`config.mk`:
```
export PLATFORM = ihp-sg13g2
export DESIGN_NAME = bht_predictor
export DESIGN_NICKNAME = d
export VERILOG_FILES = /design/src/rtl/bp_pkg.sv /design/src/rtl/bht_init_seq.sv /design/src/rtl/bht_predictor.sv
export SDC_FILE = /design/constraint.sdc
export NUM_CORES = 1
export LEC_CHECK = 0
export ABC_AREA = 1
export BUFFER_PORTS_ARGS = -buffer_cell sg13g2_buf_2
export CAP_MARGIN = 30
export CORE_MARGIN = 30
export CORE_UTILIZATION = 45
export DETAILED_ROUTE_END_ITERATION = 7
export GPL_TIMING_DRIVEN = 0
export SYNTH_ARGS = -nofsm -noshare
export SYNTH_HDL_FRONTEND = slang
export SYNTH_SLANG_ARGS = --single-unit
```
`constraint.sdc`:
```
create_clock -name clk -period 2.9 [get_ports clk]
set_input_delay 0.145 -clock clk [delete_from_list [all_inputs] [get_ports clk]]
set_output_delay 0.145 -clock clk [all_outputs]
set_load 0.005 [all_outputs]
```
`src/rtl/bp_pkg.sv`:
```
// Shared types and helpers for the BHT branch direction predictor.
// Counter encoding: bit 1 is the predicted direction (1 = taken).
package bp_pkg;

   typedef logic [1:0] bht_ctr_t;

   localparam bht_ctr_t SNT = 2'd0;
   localparam bht_ctr_t WNT = 2'd1;
   localparam bht_ctr_t WT  = 2'd2;
   localparam bht_ctr_t ST  = 2'd3;

   typedef enum logic {
      INIT = 1'b0,
      RUN  = 1'b1
   } bp_state_t;

   function automatic bht_ctr_t sat_update(bht_ctr_t v, logic taken);
      if (taken)
         return (v == ST) ? ST : bht_ctr_t'(v + 2'd1);
      else
         return (v == SNT) ? SNT : bht_ctr_t'(v - 2'd1);
   endfunction

endpackage

```
`src/rtl/bht_init_seq.sv`:
```
// Init sequencer for the BHT: walks every entry after reset or clear_tbl,
// and selects the table write port between the init walk and branch updates.
module bht_init_seq
   import bp_pkg::*;
#(
   parameter int IDX_BITS = 6
) (
   input  logic                clk,
   input  logic                reset,
   input  logic                clear_tbl,
   input  logic                update_en,
   input  logic [IDX_BITS-1:0] upd_idx,
   output logic                busy,
   output logic                tbl_we,
   output logic                tbl_sel_init,
   output logic [IDX_BITS-1:0] tbl_idx,
   output logic                state_dbg
);

   localparam logic [IDX_BITS-1:0] IDX_LAST = '1;

   bp_state_t           state;
   logic [IDX_BITS-1:0] init_idx;

   always_ff @(posedge clk or negedge reset) begin
      if (!reset) begin
         state    <= INIT;
         init_idx <= '0;
      end else begin
         case (state)
            INIT: begin
               if (clear_tbl) begin
                  init_idx <= '0;
               end else if (init_idx == IDX_LAST) begin
                  state    <= RUN;
                  init_idx <= '0;
               end else begin
                  init_idx <= init_idx + IDX_BITS'(1);
               end
            end
            RUN: begin
               if (clear_tbl) begin
                  state    <= INIT;
                  init_idx <= '0;
               end
            end
            default: begin
               state    <= INIT;
               init_idx <= '0;
            end
         endcase
      end
   end

   // While walking, the init write owns the port and branch updates are dropped.
   always_comb begin
      busy         = (state == INIT);
      tbl_sel_init = busy;
      tbl_we       = busy | update_en;
      tbl_idx      = busy ? init_idx : upd_idx;
      state_dbg    = state;
   end

endmodule

```
`src/rtl/bht_predictor.sv`:
```
// Dynamic branch direction predictor: 2-bit saturating BHT indexed by fetch PC,
// F->D prediction pipeline register, and saturating branch/mispredict statistics.
module bht_predictor
   import bp_pkg::*;
#(
   parameter int       IDX_BITS = 6,
   parameter bht_ctr_t INIT_VAL = WNT,
   parameter int       STAT_W   = 16
) (
   input  logic              clk,
   input  logic              reset,
   input  logic [31:0]       pc_f,
   input  logic              stall_d,
   input  logic              reset_d,
   input  logic              update_en,
   input  logic              pc_src_d,
   input  logic              mispred_d,
   input  logic              clear_tbl,
   output logic              pred_f,
   output logic              pred_d,
   output logic              busy,
   output logic [STAT_W-1:0] branch_cnt,
   output logic [STAT_W-1:0] mispred_cnt
);

   localparam int                NUM_ENT  = 1 << IDX_BITS;
   localparam logic [STAT_W-1:0] STAT_MAX = '1;

   bht_ctr_t            bht [NUM_ENT];
   logic [IDX_BITS-1:0] idx_f;
   logic [IDX_BITS-1:0] idx_d;
   logic [IDX_BITS-1:0] tbl_idx;
   logic                tbl_we;
   logic                tbl_sel_init;
   logic                state_dbg;
   logic                unused_bits;

   assign idx_f       = pc_f[IDX_BITS+1:2];
   assign unused_bits = ^{pc_f[31:IDX_BITS+2], pc_f[1:0], state_dbg};

   bht_init_seq #(.IDX_BITS(IDX_BITS)) u_seq (
      .clk          (clk),
      .reset        (reset),
      .clear_tbl    (clear_tbl),
      .update_en    (update_en),
      .upd_idx      (idx_d),
      .busy         (busy),
      .tbl_we       (tbl_we),
      .tbl_sel_init (tbl_sel_init),
      .tbl_idx      (tbl_idx),
      .state_dbg    (state_dbg)
   );

   // No read bypass: a same-cycle update to idx_f is visible only after the edge.
   assign pred_f = ~busy & bht[idx_f][1];

   always_ff @(posedge clk) begin
      if (tbl_we)
         bht[tbl_idx] <= tbl_sel_init ? INIT_VAL : sat_update(bht[idx_d], pc_src_d);
   end

   always_ff @(posedge clk or negedge reset) begin
      if (!reset) begin
         pred_d <= 1'b0;
         idx_d  <= '0;
      end else if (reset_d) begin
         pred_d <= 1'b0;
         idx_d  <= '0;
      end else if (!stall_d) begin
         pred_d <= pred_f;
         idx_d  <= idx_f;
      end
   end

   // update_en qualifies pc_src_d/mispred_d for exactly one cycle; there is no backpressure.
   always_ff @(posedge clk or negedge reset) begin
      if (!reset) begin
         branch_cnt  <= '0;
         mispred_cnt <= '0;
      end else if (!busy) begin
         if (clear_tbl) begin
            branch_cnt  <= '0;
            mispred_cnt <= '0;
         end else if (update_en) begin
            if (branch_cnt != STAT_MAX)
               branch_cnt <= branch_cnt + STAT_W'(1);
            if (mispred_d && (mispred_cnt != STAT_MAX))
               mispred_cnt <= mispred_cnt + STAT_W'(1);
         end
      end
   end

endmodule

```
==> impl_metrics.tcl, run 1 <==
set metrics [dict create \
    status "finished, violations left" \
    violations "fanout limit" \
    finalPower_mw 6.30 \
    antenna_cells 0 \
    rsz0062_at_grt "no" \
    maxCapViolations 0 \
    worstSetupPathType "reg -> reg" \
    synthSimpleGateAreaFrac_pct 34.4 \
    synth_compound_area_share_pct 10.2 \
    p_sw_share_pct 19.3 \
    synth_top_area_cell "dfrbpq_1" \
    switchingPower_mw 1.22 \
    p_per_area_nw_per_um2 286 \
    start_util_pct 45.6 \
    peakVddDrop_v 0.0129 \
    synth_cells 1457 \
    antenna_found_initial 0 \
    grt-ovfl-total 0 \
    worst_ep_arrival_time_ns 3.01 \
    drtIter0Drc 646 \
    max_slew_margin_pct 82.9 \
    period_minus_slack_ns 2.76 \
    clkSinkCount 174 \
    die_w_um 263 \
    drc 0 \
    portBuffers 45 \
    fin_skew_ns 0.0127 \
    hp-class "in -> reg" \
    core_area_um2 40600 \
    dr.pass1.iters 5 \
    ios 75 \
    combPwrFrac_pct 7.8 \
    routed_wl_um 47900 \
    rows 53 \
    grt_max_degree 17 \
    synth-seq-cells 174 \
    seq_area_frac_synth_pct 46.0 \
    clock_latency_ns 0.38 \
    setup_ws_ns 0.143 \
    hold_violations 0 \
    worstMarginPinSlew_ns 0.428 \
    ys.flop_type "dfrbpq_1" \
    leakagePower_nw 1250 \
    cp_max_fo 8 \
    cts_tree "built" \
    dr_total_vias 10400 \
    dieArea_um2 69100 \
    cts_setup_buffers 0 \
    synthXorXnorAreaFrac_pct 0.157 \
    avgSynthCellArea_um2 12.7 \
    cts.clk_slew.worst_paths_ns 0.03 \
    synth_common_cells "431 x nand2_1, 201 x inv_1, 174 x dfrbpq_1, 174 x nand3_1, 111 x nor2_1" \
    cp.required_ns 3.16 \
    drv_fanout 1 \
    preCtsSetupSlack_ns -0.0627 \
    synth_comb_area_leader "simple AND/OR/NAND/NOR gates" \
    syn_to_final_growth_pct 18.9 \
    htreeDepth 5 \
    viasPerCell 5.87 \
    grt_usage_pct 9.19 \
    synth_area_um2 18500 \
    synth_cell_types 27 \
    cp-start-kind "flip-flop" \
    synthTopCellsByArea "dfrbpq_1 46%, nand2_1 17%, nand3_1 8.5%" \
    drive_above_1_share_pct 7.19 \
    synthMuxAreaShare_pct 0 \
    gp_congestion 0.530 \
    internal-power_mw 5.09 \
    die_y_um 263 \
    period_share_pct 95.1 \
    synth_top_cell_area_share_pct 46.0 \
    cts_max_path_buffers 3 \
    setup-violations-final 0 \
    clock-root-buffer "buf_8" \
    grt_pass1_vias 10100 \
    cts_buffers 49 \
    fill_cells 2400 \
    yosysWarnings 1 \
    yosysMostFrequentCell "nand2_1" \
    slew_viol_final 0 \
    power_frac_seq_pct 52.9 \
    p_clk_share_pct 39.3 \
    fmaxAchievable_mhz 363 \
    hpwlAfterDp_um 36300 \
    wl_per_cell_um 27.1 \
    tapCellCount 0 \
    fin_nets 1794 \
    grt_pass1_wl_um 71900 \
    cp-end-kind "flip-flop" \
    drtAntennaViolNets 0 \
]
==> per-stage QoR <==
step,std cells,util (%),TNS (ns),area (µm²),hold slack (ns)
after global routing,1766,54.2,0,22000,0.0345
final,1766,54.2,0,22000,0.0628
after detailed placement,1700,50.2,-1.35,20400,0.285
after CTS,1766,54.2,0,22000,0.0374
after global placement,1629,48.9,0,19800,0.282
after floorplan,1584,-,0,19400,0.242
==> final timing paths <==
kind                       slack (ns)        from  depth (start not counted)        endpoint
setup / recovery                 0.14    idx_d[2]                         19      bht[56][1]
hold / removal                   0.06   mispred_d                          4  mispred_cnt[0]
setup reg to reg                 0.14    idx_d[2]                         19      bht[56][1]
hold reg to reg                  0.29  bht[17][1]                          2      bht[17][1]
max in group asynchronous        2.05       reset                          4   branch_cnt[8]
min in group asynchronous        0.12       reset                          2  branch_cnt[15]
==> flip-flops by register name (all words and copies together), names as in the netlist <==
| name | cells |
|---|---|
| idx_d | 6 |
| bht | 128 |
| branch_cnt | 16 |
| u_seq.state_dbg | 1 |
| pred_d | 1 |
| u_seq.init_idx | 6 |
| mispred_cnt | 16 |
==> cell families (layout without fill, tap and decap cells) <==
logic type	Yosys count	after routing
AO/OA/AOI/OAI	206	206
buffers and inverters	273	455
other	1	128
flip-flops	174	174
AND/OR/NAND/NOR	801	801
XOR/XNOR	2	2
==> final cells by class <==
cell class / instances / area, µm² / area share, %
Sequential cell: 174 / 8520 / 38.7
Multi-Input combinational cell: 1009 / 8290 / 37.6
Tie cell: 128 / 929 / 4.22
Clock buffer: 49 / 1500 / 6.83
Inverter: 202 / 1100 / 5.02
Timing Repair Buffer: 119 / 992 / 4.51
Clock inverter: 14 / 76.2 / 0.346
Buffer: 71 / 595 / 2.70
==> power by group through the flow <==
stage / logic (mW) / registers [mW] / clock network [mW]
2_1_floorplan: 0.279 / 3.34 / 0
3_3_place_gp: 0.430 / 3.36 / 0
3_5_place_dp: 0.470 / 3.36 / 0
4_1_cts: 0.476 / 3.33 / 2.49
5_1_grt: 0.538 / 3.34 / 2.61
6_report: 0.491 / 3.33 / 2.48
==> routing by layer <==
| metal | wire [µm] | part of all wire, % | vias up | track usage, % |
|---|---|---|---|---|
| Metal2 | 22100 | 46 | 4661 | 21.4 |
| Metal4 | 3650 | 7.6 | 29 | 0.660 |
| Metal5 | 220 | 0.46 | - | 0 |
| Metal1 | - | - | 5238 | - |
| Metal3 | 21900 | 46 | 442 | 15.4 |
==> placed cells by master, fill, tap and decap left out, types with 3 or more instances in the layout <==
cell type / n
buf_16: 16
a21oi_1: 104
inv_1: 215
nor2b_1: 7
nor3_1: 15
o21ai_1: 91
tiehi: 128
a21o_1: 4
nand4_1: 8
buf_8: 36
nand3b_1: 6
nand2b_1: 37
nand2_1: 431
nor2_1: 111
a22oi_1: 7
buf_4: 3
buf_2: 61
nor3_2: 4
nand2_2: 4
dlygate4sd3_1: 3
dfrbpq_1: 174
buf_1: 120
nand3_1: 174
==> worst max-delay path, stage by stage (launching register included) <==
cell and delay [ns]:
dfrbpq_1 0.17, buf_1 0.13, buf_1 0.17, buf_2 0.20, buf_1 0.20, buf_2 0.20
a21oi_1 0.09, o21ai_1 0.06, nand3_1 0.10, a21oi_1 0.15, nand2b_1 0.11, nand3_1 0.10
nor2b_1 0.11, nand2_1 0.05, buf_2 0.11, buf_2 0.18, buf_1 0.13, buf_1 0.20
nand3_1 0.13, nand2_1 0.05
==> timing repair <==
| action | in CTS | in global routing |
|---|---|---|
| hold buffers | 3 | 0 |
| hold endpoints to repair | 3 | 0 |
| gates resized for setup | 2 | 9 |
| endpoints found under the setup margin | 36 | 72 |
Note: power is estimated with default switching activity, not from simulation.
==> inputs of run 2 (changes only) <==
--- a/config.mk
+++ b/config.mk
@@ -9,9 +9,11 @@
 export BUFFER_PORTS_ARGS = -buffer_cell sg13g2_buf_2
 export CAP_MARGIN = 30
 export CORE_MARGIN = 30
-export CORE_UTILIZATION = 45
+export CORE_UTILIZATION = 60
+export CTS_CLUSTER_SIZE = 8
 export DETAILED_ROUTE_END_ITERATION = 7
 export GPL_TIMING_DRIVEN = 0
+export PLACE_DENSITY = 0.81
 export SYNTH_ARGS = -nofsm -noshare
 export SYNTH_HDL_FRONTEND = slang
 export SYNTH_SLANG_ARGS = --single-unit
==> impl_metrics.tcl, run 2 (synthesis gave the netlist of run 1 again) <==
set metrics [dict create \
    grt_pass1_wl_um 70300 \
    htreeDepth 5 \
    critPathMaxStageDelay_ns 0.23 \
    maxCapViolations 0 \
    drv_fanout 1 \
    fmaxAchievable_mhz 360 \
    path_buf_inv 10 \
    antenna_cells 0 \
    hp-class "in -> reg" \
    slew_viol_final 0 \
    drtAntennaViolNets 0 \
    cts.clk_slew.worst_paths_ns 0.03 \
    grt-ovfl-total 0 \
    dpl.cell_count 1700 \
    rows 46 \
    dr_total_vias 10700 \
    final_common_cell "nand2_1" \
    regMostFlops "bht" \
    cp-end-kind "flip-flop" \
    path_cells "buf_1 > inv_1 > buf_2 > buf_1 > buf_1 > buf_2 > a22oi_1 > nand2_1 > nand3_1 > nand3_1 > nand3_1 > nand2_1 > a21oi_1 > nand2_1 > buf_2 > buf_1 > buf_1 > buf_1 > nand2_1 > nand2_1" \
    antenna_found_initial 0 \
    dr.pass1.iters 5 \
    drc 0 \
    syn_to_final_growth_pct 18.8 \
    status "finished, violations left" \
    finalPower_mw 6.28 \
    metal2_length_um 20400 \
    peakVddDrop_v 0.00753 \
    period_share_pct 95.7 \
    grt_max_degree 17 \
    dr_wl_metal4_um 5030 \
    fin_skew_ns 0.00919 \
    crit_family "buffers and inverters" \
    fill_cells 1479 \
    start_util_pct 60.8 \
    hpwlAfterDp_um 35100 \
    period_minus_slack_ns 2.77 \
    clock-root-buffer "buf_8" \
    wl_per_cell_um 26.3 \
    die_y_um 236 \
    drive_above_1_share_pct 6.91 \
    cts_tree "built" \
    p_per_area_nw_per_um2 285 \
    routed_wl_um 46400 \
    core_area_um2 30500 \
    gp_congestion 0.526 \
    reg_top3 "bht (128), branch_cnt (16), mispred_cnt (16)" \
    cp.required_ns 3.15 \
    worst_ep_arrival_time_ns 3.02 \
    fin_util_pct 72.2 \
    hold_violations 0 \
    max_slew_margin_pct 83.1 \
    fin_nets 1794 \
    critPathMostFrequentCell "buf_1" \
    rsz0062_at_grt "no" \
    violations "fanout limit" \
    viasPerCell 6.06 \
    ios 75 \
    fin_setup_tns_ns 0 \
    final_cell_mix "431 x nand2_1, 215 x inv_1, 174 x nand3_1, 174 x dfrbpq_1, 128 x tiehi" \
    dieArea_um2 55500 \
    worstMarginPinSlew_ns 0.424 \
    cts_max_path_buffers 3 \
    clkSinkCount 174 \
    cp_slowest_cell "buf_1" \
    leakagePower_nw 643 \
    drtIter0Drc 890 \
    largest_reg_flops 128 \
    grt_usage_pct 11.1 \
    instances_no_fill 1766 \
    grt_pass1_vias 10100 \
    worstSetupPathType "reg -> reg" \
    clock_latency_ns 0.38 \
    die_w_um 236 \
    cp_max_fo 8 \
    wl_metal3_um 20500 \
    portBuffers 45 \
    cts_buffers 49 \
    cp-start-kind "flip-flop" \
    tapCellCount 0 \
    setup-violations-final 0 \
]
run 2: cell types whose count changed in the layout (fill, tap and decap cells not counted):
cell | before | now
buf_1 | 120 | 125
buf_2 | 61 | 56
run 2: repair_timing:
action,in CTS,in global routing
hold endpoints to repair,3,0
setup buffers,0,0
endpoints found under the setup margin,0,64
hold buffers,3,0
gates resized for setup,0,6
run 2: final timing paths:
| path | start | to | slack, ns | cells past startpoint |
|---|---|---|---|---|
| max in group asynchronous | reset | u_seq.init_idx[3] | 2.13 | 4 |
| min | mispred_d | mispred_cnt[0] | 0.06 | 4 |
| max reg2reg | idx_d[0] | bht[56][0] | 0.13 | 20 |
| min in group asynchronous | reset | mispred_cnt[5] | 0.16 | 2 |
| max | idx_d[0] | bht[56][0] | 0.13 | 20 |
| min reg2reg | bht[12][1] | bht[12][1] | 0.29 | 2 |
run 2: through the flow:
stage / hold slack [ns] / cell area [µm²] / setup slack, ns
floorplan: 0.242 / 19400 / 1.21
global placement: 0.281 / 19800 / 0.576
detailed placement: 0.284 / 20400 / 0.0371
CTS: 0.0432 / 22000 / 0.00910
global route: 0.0436 / 22000 / 0.0247
finish: 0.0649 / 22000 / 0.126
run 2: layout make-up:
class                           count  area (µm²)  share of cell area (%)
Clock buffer                       49        1500                    6.84
Timing Repair Buffer              119         983                    4.47
Tie cell                          128         929                    4.22
Sequential cell                   174        8520                    38.7
Multi-Input combinational cell   1009        8290                    37.7
Inverter                          202        1100                    5.02
Clock inverter                     14        76.2                   0.346
Buffer                             71         595                    2.70
run 2: worst min-delay path, stage by stage:
cell and delay [ns]:
buf_2 0.06, nor2b_2 0.10, nand4_1 0.06, nand2_1 0.04
run 2: routing by layer:
metal | share of wire [%] | global-route usage, %
Metal2 | 44 | 26.4
Metal3 | 44 | 17.8
Metal4 | 11 | 1.32
Metal5 | 0.94 | 0.0691
run 2: power by group:
group          internal (mW)  switching, mW
clock network           1.65          0.804
logic                  0.152          0.335
registers               3.28         0.0523
==> inputs of run 3 (changes only) <==
--- a/config.mk
+++ b/config.mk
@@ -9,11 +9,11 @@
 export BUFFER_PORTS_ARGS = -buffer_cell sg13g2_buf_2
 export CAP_MARGIN = 30
 export CORE_MARGIN = 30
-export CORE_UTILIZATION = 60
+export CORE_UTILIZATION = 40
 export CTS_CLUSTER_SIZE = 8
 export DETAILED_ROUTE_END_ITERATION = 7
 export GPL_TIMING_DRIVEN = 0
-export PLACE_DENSITY = 0.81
+export HOLD_SLACK_MARGIN = 0.06
 export SYNTH_ARGS = -nofsm -noshare
 export SYNTH_HDL_FRONTEND = slang
 export SYNTH_SLANG_ARGS = --single-unit
==> impl_metrics.tcl, run 3 (synthesis gave the netlist of run 1 again) <==
set metrics [dict create \
    status "finished, violations left" \
    violations "fanout limit" \
    grt_pass1_wl_um 70700 \
    fill_cells 2765 \
    slew_viol_final 0 \
    cp.required_ns 3.15 \
    p_per_area_nw_per_um2 285 \
    clock-root-buffer "buf_8" \
    drive_above_1_share_pct 6.88 \
    dr_total_vias 10200 \
    grt_usage_pct 8.16 \
    period_minus_slack_ns 2.72 \
    reg_top3 "bht (128), branch_cnt (16), mispred_cnt (16)" \
    cp_max_fo 8 \
    rsz0062_at_grt "no" \
    drv_fanout 1 \
    clock_latency_ns 0.39 \
    cts_buffers 49 \
    critPathMostFrequentCell "buf_1" \
    hpwlAfterDp_um 36000 \
    drtIter0Drc 740 \
    cts.clk_slew.worst_paths_ns 0.03 \
    p_clk_share_pct 39.4 \
    viasPerCell 5.78 \
    antenna_found_initial 0 \
    cp-start-kind "flip-flop" \
    combPwrFrac_pct 7.8 \
    routed_wl_um 47300 \
    largest_reg_flops 128 \
    htreeDepth 5 \
    fin_nets 1801 \
    cp_slowest_cell "buf_2" \
    worstMarginPinSlew_ns 0.420 \
    power_frac_seq_pct 52.8 \
    internal-power_mw 5.09 \
    worstSetupPathType "reg -> reg" \
    drtAntennaViolNets 0 \
    grt_max_degree 17 \
    core_area_um2 45400 \
    peakVddDrop_v 0.00730 \
    cts_max_path_buffers 3 \
    wl_per_cell_um 26.7 \
    tapCellCount 0 \
    fin_skew_ns 0.0226 \
    hold_violations 0 \
    path_cells "buf_1 > buf_1 > buf_1 > buf_1 > buf_2 > o21ai_1 > nand3_1 > nand3_1 > nand3_1 > nand3_1 > nand2_1 > a21oi_1 > nand2_1 > buf_2 > buf_2 > buf_1 > buf_1 > nand2_1 > nand2_1" \
    regMostFlops "bht" \
    worst_ep_arrival_time_ns 2.97 \
    ios 75 \
    start_util_pct 40.8 \
    syn_to_final_growth_pct 19.4 \
    portBuffers 45 \
    placed_area_um2 20400 \
    final_cell_mix "431 x nand2_1, 215 x inv_1, 174 x nand3_1, 174 x dfrbpq_1, 128 x tiehi" \
    fmaxAchievable_mhz 368 \
    critPathMaxStageDelay_ns 0.23 \
    dieArea_um2 75700 \
    setup-violations-final 0 \
    grt_pass1_vias 9795 \
    clkSinkCount 174 \
    grt-ovfl-total 0 \
    p_sw_share_pct 19.2 \
    cts_tree "built" \
    gp_congestion 0.522 \
    cts_setup_buffers 0 \
    die_w_um 275 \
    die_y_um 275 \
    switchingPower_mw 1.21 \
    antenna_cells 0 \
    crit_family "buffers and inverters" \
    fin_setup_tns_ns 0 \
    hp-class "in -> reg" \
    final_common_cell "nand2_1" \
    period_share_pct 93.7 \
    seq_area_um2 8520 \
    leakagePower_nw 1550 \
    drc 0 \
    fin_area_um2 22100 \
    dr.pass1.iters 5 \
    cp-end-kind "flip-flop" \
    max_slew_margin_pct 83.2 \
    multiInputGateArea_um2 8290 \
    rows 56 \
    maxCapViolations 0 \
    path_buf_inv 9 \
]
==> run 3: what timing repair did <==
| item | in CTS | in global routing |
|---|---|---|
| resized for setup | 0 | 6 |
| endpoints found under the setup margin | 0 | 64 |
| hold endpoints to repair | 11 | 0 |
| hold buffers | 10 | 0 |
==> run 3: power groups by stage <==
stage          clock network [mW]  registers (mW)  logic [mW]
3_3_place_gp                    0            3.36       0.430
6_report                     2.48            3.33       0.489
2_1_floorplan                   0            3.34       0.279
5_1_grt                      2.62            3.34       0.538
3_5_place_dp                    0            3.36       0.467
4_1_cts                      2.51            3.33       0.477
==> run 3: final cells by class <==
type | count | share of cell area [%]
buffer | 71 | 2.69
clock buffer | 49 | 6.80
clock inverter | 14 | 0.345
inverter | 202 | 5.00
multi-input combinational | 1009 | 37.5
sequential | 174 | 38.5
tie | 128 | 4.20
timing repair buffer | 126 | 4.96
==> run 3: metal layers <==
metal   up-vias  track usage, %  wire length, µm  share of wire, %
Metal5        -          0.0360              138              0.29
Metal1     5252               -                -                 -
Metal2     4513            19.1            22100                47
Metal4       18           0.596             3460               7.3
Metal3      458            13.5            21600                46
==> run 3: final timing paths <==
kind	start	to	slack, ns	cells past startpoint
max	idx_d[2]	bht[15][0]	0.18	19
min	clear_tbl	branch_cnt[3]	0.15	4
max reg2reg	idx_d[2]	bht[15][0]	0.18	19
min reg2reg	bht[4][1]	bht[4][1]	0.29	2
max in group asynchronous	reset	branch_cnt[6]	1.60	5
min in group asynchronous	reset	pred_d	0.38	2
==> run 3: worst reg2reg max path, delay by kind of cell (launching register included) <==
kind                   cells  stage delay, ns
AND/OR/NAND/NOR            8            0.70
AO/OA/AOI/OAI              2            0.19
flip-flops                 1            0.17
buffers and inverters      9            1.54
==> run 3: stage by stage <==
step | utilization, % | cells | worst slack, ns | total power [mW] | hold slack, ns
after floorplan | - | 1584 | 1.21 | 3.62 | 0.242
after global placement | 43.7 | 1629 | 0.573 | 3.79 | 0.280
after detailed placement | 44.8 | 1700 | 0.105 | 3.83 | 0.284
after CTS | 48.7 | 1773 | 0.0868 | 6.31 | 0.149
after global routing | 48.7 | 1773 | 0.0488 | 6.50 | 0.146
final | 48.7 | 1773 | 0.183 | 6.30 | 0.155
